File: config.mk
export PLATFORM = asap7
export DESIGN_NAME = abs_value_pipe
export DESIGN_NICKNAME = d
export VERILOG_FILES = /design/src/rtl/abs_value_pkg.sv /design/src/rtl/abs_value_pipe_stage.sv /design/src/rtl/abs_value_pipe.sv
export SDC_FILE = /design/constraint.sdc
export NUM_CORES = 1
export LEC_CHECK = 0
export BUFFER_PORTS_ARGS = -buffer_cell BUFx2_ASAP7_75t_R
export CAP_MARGIN = 10
export CORE_MARGIN = 1
export CORE_UTILIZATION = 60
export CORNER = TC
export CTS_CLUSTER_DIAMETER = 40
export DETAILED_ROUTE_END_ITERATION = 12
export HOLD_SLACK_MARGIN = 6.0
export PLACE_DENSITY = 0.87
export SETUP_SLACK_MARGIN = 40.0
export SYNTH_ARGS = -nofsm -noshare
export SYNTH_HDL_FRONTEND = slang
export SYNTH_SLANG_ARGS = --single-unit
File: constraint.sdc
# times in ps, capacitances in fF
create_clock -name clk -period 694 [get_ports clk]
set_input_delay 69.4 -clock clk [delete_from_list [all_inputs] [get_ports clk]]
set_output_delay 69.4 -clock clk [all_outputs]
set_load 5 [all_outputs]
File: src/rtl/abs_value_pkg.sv
// -----------------------------------------------------------------------------
// abs_value_pkg
//   Shared types, limits and the absolute-value/saturation function used by the
//   pipelined absolute-value unit (and intended for reuse by vector ALU lanes).
//
//   Contents:
//     MAX_W, WIDTH_MIN/MAX, STAGES_MIN/MAX  legal parameter limits
//     abs_flags_t                          per-beat status flags {neg, ovf}
//     abs_result_t                         {data[MAX_W], flags}
//     abs_sat()                            magnitude + flags for a WIDTH-bit operand
// -----------------------------------------------------------------------------
package abs_value_pkg;

    localparam int unsigned MAX_W      = 64;
    localparam int unsigned WIDTH_MIN  = 2;
    localparam int unsigned WIDTH_MAX  = 64;
    localparam int unsigned STAGES_MIN = 1;
    localparam int unsigned STAGES_MAX = 4;

    typedef struct packed {
        logic neg;
        logic ovf;
    } abs_flags_t;

    typedef struct packed {
        logic [MAX_W-1:0] data;
        abs_flags_t       flags;
    } abs_result_t;

    // Operand occupies data[width-1:0]; the result magnitude occupies the same
    // bits and everything above is returned as zero. The signed minimum either
    // clamps to the largest positive value or is reported as the unsigned
    // magnitude 2^(width-1).
    function automatic abs_result_t abs_sat(
        input logic [MAX_W-1:0] data,
        input int unsigned      width,
        input logic             is_signed,
        input logic             saturate
    );
        abs_result_t      r;
        logic [MAX_W-1:0] mask;
        logic [MAX_W-1:0] msb;
        logic [MAX_W-1:0] mag;
        logic             neg;
        logic             ovf;

        mask = (width >= MAX_W) ? '1 : ((MAX_W'(1) << width) - MAX_W'(1));
        msb  = MAX_W'(1) << (width - 1);
        neg  = is_signed & ((data & msb) != '0);
        // mask >> 1 selects every operand bit below the sign bit
        ovf  = neg & ((data & (mask >> 1)) == '0);
        mag  = neg ? ((~data + MAX_W'(1)) & mask) : (data & mask);
        if (ovf && saturate) begin
            mag = msb - MAX_W'(1);
        end
        r.data      = mag;
        r.flags.neg = neg;
        r.flags.ovf = ovf;
        return r;
    endfunction

endpackage

File: src/rtl/abs_value_pipe_stage.sv
// -----------------------------------------------------------------------------
// abs_pipe_stage
//   One valid/ready register slice. Ready is combinational (!valid | downstream
//   ready), so a chain of these slices runs at full throughput and collapses
//   bubbles under backpressure.
//
//   Ports:
//     clk, rst      clock, asynchronous active-high reset
//     up_valid_i    upstream beat valid
//     up_data_i     upstream payload [PW]
//     up_ready_o    slice can take a beat this cycle
//     dn_valid_o    slice holds a beat
//     dn_data_o     held payload [PW]
//     dn_ready_i    downstream accepts the held beat
// -----------------------------------------------------------------------------
module abs_pipe_stage #(
    parameter int PW = 34
) (
    input  logic          clk,
    input  logic          rst,
    input  logic          up_valid_i,
    input  logic [PW-1:0] up_data_i,
    output logic          up_ready_o,
    output logic          dn_valid_o,
    output logic [PW-1:0] dn_data_o,
    input  logic          dn_ready_i
);

    logic          valid_q, valid_d;
    logic [PW-1:0] data_q, data_d;

    assign up_ready_o = !valid_q || dn_ready_i;

    always_comb begin
        valid_d = valid_q;
        data_d  = data_q;
        if (up_ready_o) begin
            valid_d = up_valid_i;
            // Payload holds across bubbles so the output stays quiet.
            if (up_valid_i) begin
                data_d = up_data_i;
            end
        end
    end

    // ---- slice register ----
    always_ff @(posedge clk or posedge rst) begin
        if (rst) begin
            valid_q <= 1'b0;
            data_q  <= '0;
        end else begin
            valid_q <= valid_d;
            data_q  <= data_d;
        end
    end

    assign dn_valid_o = valid_q;
    assign dn_data_o  = data_q;

endmodule

File: src/rtl/abs_value_pipe.sv
// -----------------------------------------------------------------------------
// abs_value_pipe
//   Pipelined absolute-value unit with valid/ready handshake. The magnitude and
//   flags are computed combinationally on the input beat and then carried
//   through STAGES register slices; latency is STAGES cycles, throughput one
//   beat per cycle.
//
//   Parameters: WIDTH (2..64), STAGES (1..4), SATURATE (clamp signed minimum)
//   Ports:
//     clk, rst              clock, asynchronous active-high reset
//     in_valid/in_ready     input handshake
//     in_data [WIDTH]       operand
//     in_signed             1: two's complement operand, 0: unsigned pass-through
//     out_valid/out_ready   output handshake
//     out_data [WIDTH]      magnitude
//     out_neg               operand was negative
//     out_ovf               operand was the signed minimum
// -----------------------------------------------------------------------------
module abs_value_pipe
    import abs_value_pkg::*;
#(
    parameter int WIDTH    = 32,
    parameter int STAGES   = 2,
    parameter bit SATURATE = 1'b1
) (
    input  logic             clk,
    input  logic             rst,
    input  logic             in_valid,
    output logic             in_ready,
    input  logic [WIDTH-1:0] in_data,
    input  logic             in_signed,
    output logic             out_valid,
    input  logic             out_ready,
    output logic [WIDTH-1:0] out_data,
    output logic             out_neg,
    output logic             out_ovf
);

    localparam int PW = WIDTH + 2;

    if (WIDTH < int'(WIDTH_MIN) || WIDTH > int'(WIDTH_MAX) ||
        STAGES < int'(STAGES_MIN) || STAGES > int'(STAGES_MAX)) begin : g_bad_param
        $error("abs_value_pipe: WIDTH or STAGES out of range");
    end

    logic [MAX_W-1:0] in_ext;
    abs_result_t      res_d;
    logic [PW-1:0]    payload_d;

    assign in_ext = MAX_W'(in_data);

    always_comb begin
        res_d = abs_sat(in_ext, WIDTH, in_signed, SATURATE);
    end

    assign payload_d = {res_d.data[WIDTH-1:0], res_d.flags.neg, res_d.flags.ovf};

    // The function zeroes bits above WIDTH; they are intentionally dropped.
    if (WIDTH < int'(MAX_W)) begin : g_hi
        logic unused_hi;
        assign unused_hi = ^res_d.data[MAX_W-1:WIDTH];
    end

    // Index k is the input side of slice k; index STAGES is the output port.
    logic [STAGES:0]         vld_p;
    logic [STAGES:0]         rdy_p;
    logic [STAGES:0][PW-1:0] dat_p;

    assign vld_p[0]      = in_valid;
    assign dat_p[0]      = payload_d;
    assign rdy_p[STAGES] = out_ready;
    assign in_ready      = rdy_p[0];

    for (genvar k = 0; k < STAGES; k++) begin : g_stage
        // ---- pipeline stage k ----
        abs_pipe_stage #(
            .PW(PW)
        ) u_stage (
            .clk        (clk),
            .rst        (rst),
            .up_valid_i (vld_p[k]),
            .up_data_i  (dat_p[k]),
            .up_ready_o (rdy_p[k]),
            .dn_valid_o (vld_p[k+1]),
            .dn_data_o  (dat_p[k+1]),
            .dn_ready_i (rdy_p[k+1])
        );
    end

    assign out_valid                     = vld_p[STAGES];
    assign {out_data, out_neg, out_ovf}  = dat_p[STAGES];

endmodule

After elaboration in Yosys (flattened, before gate mapping)

Cells that the tools add are included.

Bits in registers: 70
Input port bits: 37
Logic and storage cells: 17

Add/subtract/negate cells: 1
Mux-type cells: 2
Bitwise logic cells: 3
Reductions and logical operators: 7

Operators with widths:

| kind                                                             | count |
|---|---|
| 64-bit logical NOT                                               | 1 |
| 32-bit two-way mux                                               | 2 |
| 32-bit by 1-bit adder with 32-bit output (second input constant) | 1 |
| 32-bit inverter                                                  | 1 |
| 2-bit AND reduction                                              | 2 |
| 1-bit AND                                                        | 2 |
| 1-bit logical NOT                                                | 2 |
| 1-bit logical OR                                                 | 2 |

Depth between registers and ports, before layout

Gate-level depths: netlist of run 1.

Depth after elaboration: 4
Mapped depth: 6
Gate-level depth less buffers: 5

Modules after synthesis

A second synthesis of run 1 with hierarchy kept.

Cell total of the unflattened synthesis: 461
Area total of the unflattened synthesis: 61.950 µm²

Modules (own cells, without submodules):

| module         | instances | cells each | area an instance (µm²) |
|---|---|---|---|
| abs_pipe_stage | 2         | 152        | 22.424 |
| abs_value_pipe | 1         | 157        | 17.102 |

Least setup slack after synthesis of run 1

No wires, ideal clock.

Path kind: input to register
From: input in_data[7]
To: register g_stage[0].u_stage.data_q[10]
Library setup time: 27.8 ps
Arrival: 275.9 ps
Required time: 666.2 ps
Slack: 390.3 ps
Stages: 6
Cell sequence: OR5x1 > OR3x2 > NOR3x2 > NOR2x2 > BUFx6f > AOI22x1

Longest elaborated chain between the ends: 4

Ends and longest elaborated chain:

| element                                  | RTL line                   | source |
|---|---|---|
| start: declaration                       | abs_value_pipe.sv:30       | `input logic [WIDTH-1:0] in_data,` |
| 32-bit inverter                          | abs_value_pkg.sv:52        | `mag = neg ? ((~data + MAX_W'(1)) & mask) : (data & mask);` |
| 32-bit by 1-bit adder with 32-bit output | abs_value_pkg.sv:52        |  |
| 32-bit two-way mux                       | abs_value_pkg.sv:52        |  |
| 32-bit two-way mux (*)                   | abs_value_pkg.sv:53        | `if (ovf && saturate) begin` |
| end signal: assignment                   | abs_value_pipe_stage.sv:53 | `data_q <= data_d;` |
| end: declaration                         | abs_value_pipe_stage.sv:30 | `logic [PW-1:0] data_q, data_d;` |

Mark *: on every way between the ends. The rest lies on a longest branch, timed or not.
A chain may end at the register's enable or synchronous reset.

Worst setup path after layout of run 1

From: register g_stage[0].u_stage.valid_q
To: register g_stage[0].u_stage.data_q[22]

Longest elaborated chain between the ends: 3

Ends and longest elaborated chain:

| element                       | RTL line                   | source |
|---|---|---|
| start: declaration            | abs_value_pipe_stage.sv:29 | `logic valid_q, valid_d;` |
| start signal: assignment      | abs_value_pipe_stage.sv:52 | `valid_q <= valid_d;` |
| 1-bit logical NOT             | abs_value_pipe_stage.sv:32 | `assign up_ready_o = !valid_q \|\| dn_ready_i;` |
| 1-bit logical OR              | abs_value_pipe_stage.sv:32 |  |
| 2-bit AND reduction (no line) | n/a                        |  |

Every way passes these cells.

==> summary.txt, run 1 <==
Synth
  – Register area share after synthesis: 0.455
  – Syn_area_per_cell: 0.151 um^2
  – Synth Instances: 386
  – Synthesized area: 58.4 um^2
  – Yosys Warn Count: 1
  – Register bit count reported by yosys: 70
  – Synth unique cells: 28

Worst setup path
  – Worst Path Required: 734 ps
  – R2R Path Start: g_stage[0].u_stage.dn_valid_o
  – Worst-path maximum fanout: 26
  – Worst Setup Path Type: reg -> reg
  – WP data arrival: 398 ps
  – Crit start category: flop
  – Setup crit start: g_stage[0].u_stage.dn_valid_o
  – Worst Setup End Kind: flop

STA
  – Final setup viols: 0
  – Slew of the pin with the lowest slew margin: 226 ps
  – Final hold violation count: 0
  – Total negative setup slack: 0 ps
  – Crit path time final: 357 ps
  – Relative slew slack: 0.295
  – Max Fclk: 2.80 GHz
  – Final cycle utilization of the critical path: 0.515
  – Unrepaired setup endpoints after global routing: no
  – Worst Skew: 7.14 ps
  – Final Max Tran Viols: 0

Global route
  – Gr usage total: 0.0914
  – Vias in the first global route: 3450
  – Largest net degree at the start of global routing: 71
  – First-pass GRT wire length: 1640 um
  – Overflow after GRT: 0

Drt
  – Vias: 3743
  – WL final: 997 um
  – Post-route antenna net violation count: 0
  – Drt first pass iters: 6
  – Post-route DRC: 0
  – Initial detailed-routing violation count: 112
  – Via/cell ratio: 6.60
  – DR WL/cell: 1.76 um

Placed design
  – Port Buf Inserts: 72
  – Detail Placement HPWL: 734 um
  – Placer congestion estimate: 0.557

Finish
  – Layout cell share with drive strength beyond 1: 0.406
  – Antenna cells: 0
  – Area grow syn2layout: 14.8%
  – # fillers: 487
  – Nets@finish: 527

CTS
  – Cts repair resizes: 0
  – Clk Latency, worst-skew pair: 64 ps
  – Clk buf depth: 2
  – Root Buffer: BUFx2
  – Hold_buf cts: 0
  – Setup Buffers After CTS: 0
  – Num CTS Buffers: 9
  – CTS tree: built
  – Number of clock sinks: 70
  – CTS H-tree lvls: 3
  – Clk pin slew, worst setup/hold paths: 36 ps

Floorplanning
  – Core Rows: 36
  – Core area: 95.5 um^2
  – Die W: 11.9 um
  – Io pins: 73
  – Die height: 11.9 um
  – Die area: 141 um^2
  – Initial Util: 0.611

Pwr
  – Peak supply drop: 0.00166 V
  – Overall power: 350 uW
  – Power Dens Cells: 5230 nW/um^2
  – P_leak: 42.3 nW

Hold path
  – Worst hold path class: in -> reg
  – HP Start: out_ready

Run status
  – Status: completed

Job
  – Max Cap Violations: 0
-- metrics by stage --
step / hold slack, ps / cells / area [um^2] / util / worst slack [ps]
floorplan: 57.3 / 455 / 61.4 / - / 390
global placement: 58.9 / 551 / 65.1 / 0.682 / 343
detailed placement: 59.3 / 551 / 65.1 / 0.682 / 339
CTS: 9.56 / 567 / 67.0 / 0.701 / 346
global route: 6.58 / 567 / 67.0 / 0.701 / 327
finish: 10.9 / 567 / 67.0 / 0.701 / 337
-- placed cells by master, fill, tap and decap left out, types with 2 or more instances in the layout --
master,netlist,routed
AND2x2,9,9
AND3x1,2,2
AO22x1,2,2
AOI21x1,3,3
AOI22x1,25,25
BUFx10,0,4
BUFx2,49,81
BUFx3,0,3
DFFASRHQNx1,70,70
INVx1,42,41
INVx5,0,2
NAND2x1,40,40
NOR2x1,2,2
OA21x2,47,47
OA31x2,12,12
OR2x2,8,8
OR3x1,17,17
OR4x1,16,16
OR5x1,3,3
TIEHIx1,1,70
XNOR2x2,23,23
XOR2x2,5,5
-- worst max-delay path: stages, from the launching register on --
cell and delay, ps:
DFFASRHQNx1 84, OR3x1 53, NAND2x2 60, NOR2x2 86, AOI22x1 34
-- report_power, final --
group / switching, mW / internal (mW) / total [mW]
clock network: 0.0433 / 0.0436 / 0.0869
logic: 0.0659 / 0.0476 / 0.114
registers: 0.0128 / 0.137 / 0.150
total: 0.122 / 0.228 / 0.350
-- worst paths after layout --
kind / end / slack, ps / depth (start not counted)
max: g_stage[0].u_stage.dn_data_o[22] / 337 / 4
min: g_stage[1].u_stage.dn_valid_o / 11 / 2
max reg2reg: g_stage[0].u_stage.dn_data_o[22] / 337 / 4
min reg2reg: g_stage[0].u_stage.dn_data_o[15] / 57 / 1
max in group asynchronous: g_stage[1].u_stage.dn_data_o[32] / 581 / 3
min in group asynchronous: g_stage[1].u_stage.dn_data_o[11] / 61 / 3
-- per-layer routing --
metal	global-route usage	vias up	wire, um
M7	0	-	0
M6	0	0	0
M5	0.0358	0	54
M4	0.0334	45	119
M3	0.172	267	475
M2	0.212	2031	348
M1	-	1400	-
-- synth_stat cells (all sizes together) --
master	instances	share of area
NAND2	41	0.062
OA31	12	0.045
OR5	3	0.0060
XNOR2	23	0.063
AOI21	3	0.0060
AO21	1	0.0015
XOR2	5	0.014
TIEHI	1	0.00075
INV	42	0.031
AO22	2	0.0045
OAI21	1	0.0020
OR4	17	0.030
AOI22	25	0.062
OR3	18	0.027
OA21	47	0.082
AND3	2	0.0030
AND4	1	0.0017
NOR2	3	0.0055
NOR3	1	0.0050
DFFASRHQN	70	0.45
BUF	51	0.066
OR2	8	0.012
AND2	9	0.013
-- logic make-up after synthesis --
kind of cell	Yosys count	synth area share
xor gates and xnor gates	28	0.0769
AOI/OAI and AO/OA	91	0.204
and+or+nand+nor	103	0.166
DFF	70	0.455
buffers and inverters	93	0.0977
other	1	0.000749
-- sequential cells by signal, indices dropped and copies added, names as in the netlist --
register	cells
g_stage.u_stage.dn_data_o	68
g_stage.u_stage.dn_valid_o	2
-- cell type report --
| cell class | count | area (um^2) | area share |
|---|---|---|---|
| clock buffers | 14 | 1.65 | 0.0246 |
| clock inverters | 2 | 0.204 | 0.00305 |
| inverters | 42 | 1.85 | 0.0276 |
| multi-input cells | 222 | 26.1 | 0.389 |
| flip-flops and latches | 70 | 26.5 | 0.396 |
| well taps | 72 | 2.10 | 0.0313 |
| tie cells | 70 | 3.06 | 0.0457 |
| repair buffers | 75 | 5.51 | 0.0823 |
Power figures use the tool's default switching activity.
==> run 2: changes to the inputs <==
--- a/config.mk
+++ b/config.mk
@@ -8,12 +8,12 @@
 export BUFFER_PORTS_ARGS = -buffer_cell BUFx2_ASAP7_75t_R
 export CAP_MARGIN = 10
 export CORE_MARGIN = 1
-export CORE_UTILIZATION = 60
+export CORE_UTILIZATION = 52
 export CORNER = TC
 export CTS_CLUSTER_DIAMETER = 40
 export DETAILED_ROUTE_END_ITERATION = 12
 export HOLD_SLACK_MARGIN = 6.0
-export PLACE_DENSITY = 0.87
+export PLACE_DENSITY = 0.8
 export SETUP_SLACK_MARGIN = 40.0
 export SYNTH_ARGS = -nofsm -noshare
 export SYNTH_HDL_FRONTEND = slang
==> constraint.sdc (replaced) <==
# times in ps, capacitances in fF
create_clock -name clk -period 310 [get_ports clk]
set_input_delay 31 -clock clk [delete_from_list [all_inputs] [get_ports clk]]
set_output_delay 31 -clock clk [all_outputs]
set_load 5 [all_outputs]
==> run 2 against run 1 <==
  * Cell count is 10% higher
  * Clock power is 88% higher
  * Routed wire length is 8.5% higher
  * Non-clock buffer count is 55 higher
  * Hold slack better by 0.37 ps
  * Sequential power is 120% higher
  * Worst setup slack worse by 300 ps
  * Highest routed layer unchanged
  * First-iteration DRC count is 8.9% higher
  * Clock-buffer cell count is 2 lower
  * Design area is 6.0% higher
==> summary.txt, run 2 (synthesized netlist as in run 1, its figures left out) <==
Drt
  – Initial detailed-routing violation count: 122
  – Drt first pass iters: 4
  – Vias: 4024
  – Post-route antenna net violation count: 0
  – M3 Wirelength: 539 um
  – WL final: 1080 um
  – Wl on M2: 392 um
  – DR WL/cell: 1.73 um
  – Via/cell ratio: 6.43
  – Post-route DRC: 0
  – M4 wire length: 102 um
  – Top layer in use: M5

Floorplanning
  – Core area: 108 um^2
  – Die height: 12.6 um
  – Initial Util: 0.540
  – Core Rows: 38
  – Die area: 159 um^2
  – Io pins: 73
  – Die W: 12.6 um

Worst setup path
  – Worst Path Required: 358 ps
  – Critical path buffer and inverter count: 1
  – Worst Setup Path Type: reg -> reg
  – Worst-path maximum fanout: 33
  – Worst-case reg-to-reg path depth: 4
  – FF-to-FF End: g_stage[0].u_stage.dn_data_o[17]
  – Max incr delay on CP: 73 ps
  – WP data arrival: 321 ps
  – Largest delay contributor family on the critical path: simple AND/OR/NAND/NOR gates
  – R2R Path Start: g_stage[1].u_stage.dn_valid_o
  – Worst Setup End Kind: flop
  – Crit path cell chain: OR3x1, NAND2x2, BUFx6f, OA31x2
  – Crit start category: flop
  – R2r setup slk: 37 ps
  – Slowest cell on crit path: DFFASRHQNx1

STA
  – Final cycle utilization of the critical path: 0.882
  – Slew of the pin with the lowest slew margin: 125 ps
  – Total negative setup slack: 0 ps
  – Hold slack: 11.2 ps
  – Relative slew slack: 0.610
  – Final hold violation count: 0
  – Max Fclk: 3.66 GHz
  – Final Max Tran Viols: 0
  – Unrepaired setup endpoints after global routing: no
  – Final setup viols: 0
  – Crit path time final: 273 ps
  – Worst Skew: 5.90 ps

Placed design
  – Placer congestion estimate: 0.543
  – Port Buf Inserts: 72
  – Post-Place Cells: 560
  – Detail Placement HPWL: 799 um
  – Cell Area, Placed: 65.9 um^2

Finish
  – Fin area: 71.0 um^2
  – Commonest non-fill, non-tap cells in the layout: BUFx2 (129), DFFASRHQNx1 (70), TIEHIx1 (70), OA21x2 (47), INVx1 (41)
  – Most common cell after layout, fill and taps aside: BUFx2
  – Max reg flops: 68
  – Final non-filler cell total: 626
  – Antenna cells: 0
  – Nets@finish: 582
  – Layout cell share with drive strength beyond 1: 0.465
  – Area grow syn2layout: 21.7%

Global route
  – First-pass GRT wire length: 1770 um
  – Vias in the first global route: 3805
  – Largest net degree at the start of global routing: 45
  – Overflow after GRT: 0
  – Gr usage total: 0.0848

Pwr
  – Peak supply drop: 0.00486 V
  – Pint: 488 uW
  – P_leak: 46.2 nW
  – Clock share of power: 0.213
  – Sw Share: 0.363
  – Flop pwr share: 0.436
  – Power Dens Cells: 10800 nW/um^2
  – NetSw: 278 uW
  – Comb pwr share: 0.351

Hold path
  – HP Start: in_data[2]
  – Worst hold path class: in -> reg
  – Hold Crit Endpoint: g_stage[0].u_stage.dn_data_o[4]
  – Hold Path Cell Cnt: 4

CTS
  – Clk buf depth: 2
  – Clk pin slew, worst setup/hold paths: 36 ps
  – CTS tree: built
  – Number of clock sinks: 70
  – Cts repair resizes: 0
  – Root Buffer: BUFx2
  – CTS H-tree lvls: 3
  – Clk Latency, worst-skew pair: 65 ps
  – Num CTS Buffers: 9

Run status
  – Status: completed

Job
  – Max Cap Violations: 0
run 2: routing by layer:
layer,vias up,GRT usage
M2,2230,0.186
M1,1510,-
M6,0,0
M5,0,0.0341
M3,236,0.169
M4,48,0.0281
M7,-,0
run 2: power by group through the flow:
stage / Clock [mW] / Sequential [mW] / Combinational, mW
final: 0.163 / 0.334 / 0.269
after global placement: 0 / 0.343 / 0.254
after CTS: 0.165 / 0.335 / 0.267
after floorplan: 0 / 0.340 / 0.227
after global routing: 0.173 / 0.337 / 0.281
after detailed placement: 0 / 0.343 / 0.257
run 2: worst max-delay path by stage:
stage / endpoint / cells after the start / startpoint
after floorplan: g_stage[0].u_stage.dn_data_o[10] / 6 / g_stage[0].u_stage.dn_valid_o
after global placement: g_stage[0].u_stage.dn_data_o[15] / 7 / in_data[0]
after detailed placement: g_stage[0].u_stage.dn_data_o[15] / 7 / in_data[7]
after CTS: g_stage[0].u_stage.dn_data_o[25] / 4 / g_stage[1].u_stage.dn_valid_o
after global routing: g_stage[0].u_stage.dn_data_o[17] / 4 / g_stage[1].u_stage.dn_valid_o
final: g_stage[0].u_stage.dn_data_o[17] / 4 / g_stage[1].u_stage.dn_valid_o
run 2: through the flow:
stage	setup slack [ps]	util	power, mW
floorplan	41.3	-	0.567
global placement	31.2	0.610	0.597
detailed placement	26.8	0.610	0.600
CTS	41.3	0.650	0.766
global route	39.3	0.657	0.791
finish	36.7	0.657	0.766
run 2: final cells by class:
cell class / instances / area [um^2]
clock buffer: 12 / 1.14
clock inverter: 4 / 0.335
timing repair buffer: 130 / 9.81
tap: 76 / 2.22
multi-input combinational: 222 / 26.1
sequential: 70 / 26.5
inverter: 42 / 1.85
fill: 569 / 37.0
tie: 70 / 3.06
run 2: worst register-to-register path, stage delays in order, from the launching register on:
cell	delay (ps)
DFFASRHQNx1	73
OR3x1	50
NAND2x2	26
BUFx6f	35
OA31x2	71
run 2: timing repair:
item | CTS | global route
setup buffers | 1 | 2
hold buffers | 38 | 9
endpoints found under the setup margin | 5 | 6
hold endpoints to repair | 55 | 9
pin swaps | 0 | 0
==> run 3: changes to the inputs <==
--- a/config.mk
+++ b/config.mk
@@ -8,12 +8,12 @@
 export BUFFER_PORTS_ARGS = -buffer_cell BUFx2_ASAP7_75t_R
 export CAP_MARGIN = 10
 export CORE_MARGIN = 1
-export CORE_UTILIZATION = 52
+export CORE_UTILIZATION = 57
 export CORNER = TC
 export CTS_CLUSTER_DIAMETER = 40
 export DETAILED_ROUTE_END_ITERATION = 12
 export HOLD_SLACK_MARGIN = 6.0
-export PLACE_DENSITY = 0.8
+export PLACE_DENSITY = 0.81
 export SETUP_SLACK_MARGIN = 40.0
 export SYNTH_ARGS = -nofsm -noshare
 export SYNTH_HDL_FRONTEND = slang
==> constraint.sdc (replaced) <==
# times in ps, capacitances in fF
create_clock -name clk -period 278 [get_ports clk]
set_input_delay 27.8 -clock clk [delete_from_list [all_inputs] [get_ports clk]]
set_output_delay 27.8 -clock clk [all_outputs]
set_load 5 [all_outputs]
==> run 3 against run 2 <==
  * Cell count grew 4.3%
  * Largest cell class is now multi-input gates
  * Clock skew rose by 0.62 ps
  * Die area shrank 7.4%
  * Sequential share of layout area shrank 2.2 points
  * Combinational power is 21% higher
  * Flip-flop and latch count unchanged
  * Design area grew 6.1%
  * Sequential power up 13%
  * Global-route usage increased by 0.56 points
  * Highest routed layer unchanged
  * Clock power increased by 18%
  * Utilization grew 9.4 points
  * Via count grew 2.8%
==> summary.txt, run 3 (synthesized netlist as in run 1, its figures left out) <==
Drt
  – M3 Wirelength: 575 um
  – Initial detailed-routing violation count: 58
  – DR WL/cell: 1.77 um
  – Vias: 4137
  – Wl on M2: 405 um
  – WL final: 1150 um
  – M4 wire length: 128 um
  – Drt first pass iters: 4
  – Post-route DRC: 0
  – Via/cell ratio: 6.34
  – Post-route antenna net violation count: 0

Finish
  – Area grow syn2layout: 29.2%
  – Most common cell after layout, fill and taps aside: BUFx2
  – Nets@finish: 611
  – Fin area: 75.4 um^2
  – Antenna cells: 0
  – Commonest non-fill, non-tap cells in the layout: BUFx2 (129), DFFASRHQNx1 (70), TIEHIx1 (70), OA21x2 (47), INVx1 (41)
  – Final core utilization: 0.751
  – # fillers: 453
  – Max reg flops: 68
  – Layout cell share with drive strength beyond 1: 0.518

STA
  – Relative slew slack: 0.631
  – Total negative setup slack: 0 ps
  – Final WS setup: 38.2 ps
  – Unrepaired setup endpoints after global routing: yes
  – Crit path time final: 240 ps
  – Final Max Tran Viols: 0
  – Max Fclk: 4.17 GHz
  – Slew of the pin with the lowest slew margin: 118 ps
  – Final hold violation count: 0
  – Final cycle utilization of the critical path: 0.862
  – Final setup viols: 0
  – Worst Skew: 6.51 ps

Worst setup path
  – Slowest cell on crit path: DFFASRHQNx1
  – WP data arrival: 212 ps
  – Worst Path Required: 250 ps
  – Crit start category: flop
  – Worst-path maximum fanout: 4
  – Max incr delay on CP: 69 ps
  – Largest delay contributor family on the critical path: flip-flops
  – Worst Setup End Kind: output pin
  – Critical path buffer and inverter count: 1
  – Worst Setup Path Type: reg -> out
  – Crit path cell chain: OR3x2, BUFx3

CTS
  – Clk buf depth: 2
  – Number of clock sinks: 70
  – Num CTS Buffers: 9
  – Root Buffer: BUFx2
  – Clk Latency, worst-skew pair: 66 ps
  – CTS H-tree lvls: 3
  – Clk pin slew, worst setup/hold paths: 36 ps
  – CTS tree: built

Placed design
  – Cell Area, Placed: 67.2 um^2
  – Detail Placement HPWL: 765 um
  – Setup WS pre-CTS: 10.0 ps
  – Placer congestion estimate: 0.558
  – Port Buf Inserts: 72

Pwr
  – NetSw: 320 uW
  – Overall power: 893 uW
  – P_leak: 52.3 nW
  – Power Dens Cells: 11800 nW/um^2
  – Sw Share: 0.359
  – Pint: 572 uW
  – Flop pwr share: 0.421
  – Clock share of power: 0.215
  – Peak supply drop: 0.00506 V
  – Comb pwr share: 0.364

Global route
  – Overflow after GRT: 0
  – Vias in the first global route: 3793
  – Gr usage total: 0.0904
  – First-pass GRT wire length: 1740 um
  – Largest net degree at the start of global routing: 46

Floorplanning
  – Die area: 147 um^2
  – Core Rows: 37
  – Initial Util: 0.582
  – Io pins: 73
  – Die W: 12.1 um
  – Die height: 12.1 um
  – Core area: 100 um^2

Job
  – Max Cap Violations: 0

Run status
  – Status: completed

Hold path
  – Worst hold path class: in -> reg
==> run 3: what timing repair did <==
action	in CTS	in global routing
pin swaps	1	7
cloned	0	5
endpoints found under the hold margin	50	10
hold buffers	39	10
setup buffers	0	10
gates resized for setup	9	24
endpoints found under the setup margin	50	61
==> run 3: through the flow <==
step | hold slack (ps) | cells
2_1_floorplan | 24.6 | 455
3_3_place_gp | 44.4 | 573
3_5_place_dp | 45.0 | 573
4_1_cts | 6.09 | 628
5_1_grt | 6.20 | 653
6_report | 11.2 | 653
==> run 3: path summary, 6_finish.rpt <==
path / start / depth (start not counted) / to / slack [ps]
worst max-delay path: g_stage[1].u_stage.dn_valid_o / 2 / in_ready / 38
min in group asynchronous: rst / 4 / g_stage[1].u_stage.dn_data_o[9] / 13
worst min register to register: g_stage[0].u_stage.dn_data_o[22] / 1 / g_stage[0].u_stage.dn_data_o[22] / 57
max in group asynchronous: rst / 5 / g_stage[1].u_stage.dn_data_o[32] / 156
worst min-delay path: in_data[12] / 4 / g_stage[0].u_stage.dn_data_o[14] / 11
worst max register to register: g_stage[1].u_stage.dn_valid_o / 5 / g_stage[0].u_stage.dn_data_o[27] / 40
==> run 3: worst min-delay path: cells and delay by family <==
| family | cells | cell delay (ps) |
|---|---|---|
| buffers and inverters | 2 | 36 |
| XOR/XNOR | 1 | 23 |
| AO/OA/AOI/OAI | 1 | 10 |
==> run 3: final cells by class <==
type                       instances  area, um^2  area share
tap                               74        2.16      0.0286
clock buffer                      12        1.27      0.0168
timing repair buffer             159        13.3       0.176
sequential                        70        26.5       0.352
inverter                          42        1.85      0.0246
tie                               70        3.06      0.0406
clock inverter                     4       0.306     0.00406
multi-input combinational        222        26.9       0.357
==> run 3: layer usage <==
| metal | part of all wire | track usage | up-vias |
|---|---|---|---|
| M1 | - | - | 1568 |
| M2 | 0.35 | 0.198 | 2257 |
| M3 | 0.50 | 0.179 | 263 |
| M4 | 0.11 | 0.0370 | 49 |
| M5 | 0.037 | 0.0305 | 0 |
| M6 | 0 | 0 | 0 |
| M7 | 0 | 0 | - |
==> run 3: power by group through the flow <==
stage	combinational, mW	sequential (mW)	clock, mW
floorplan	0.254	0.379	0
finish	0.325	0.376	0.192
global placement	0.289	0.382	0
CTS	0.304	0.373	0.192
detailed placement	0.292	0.382	0
global route	0.339	0.379	0.202
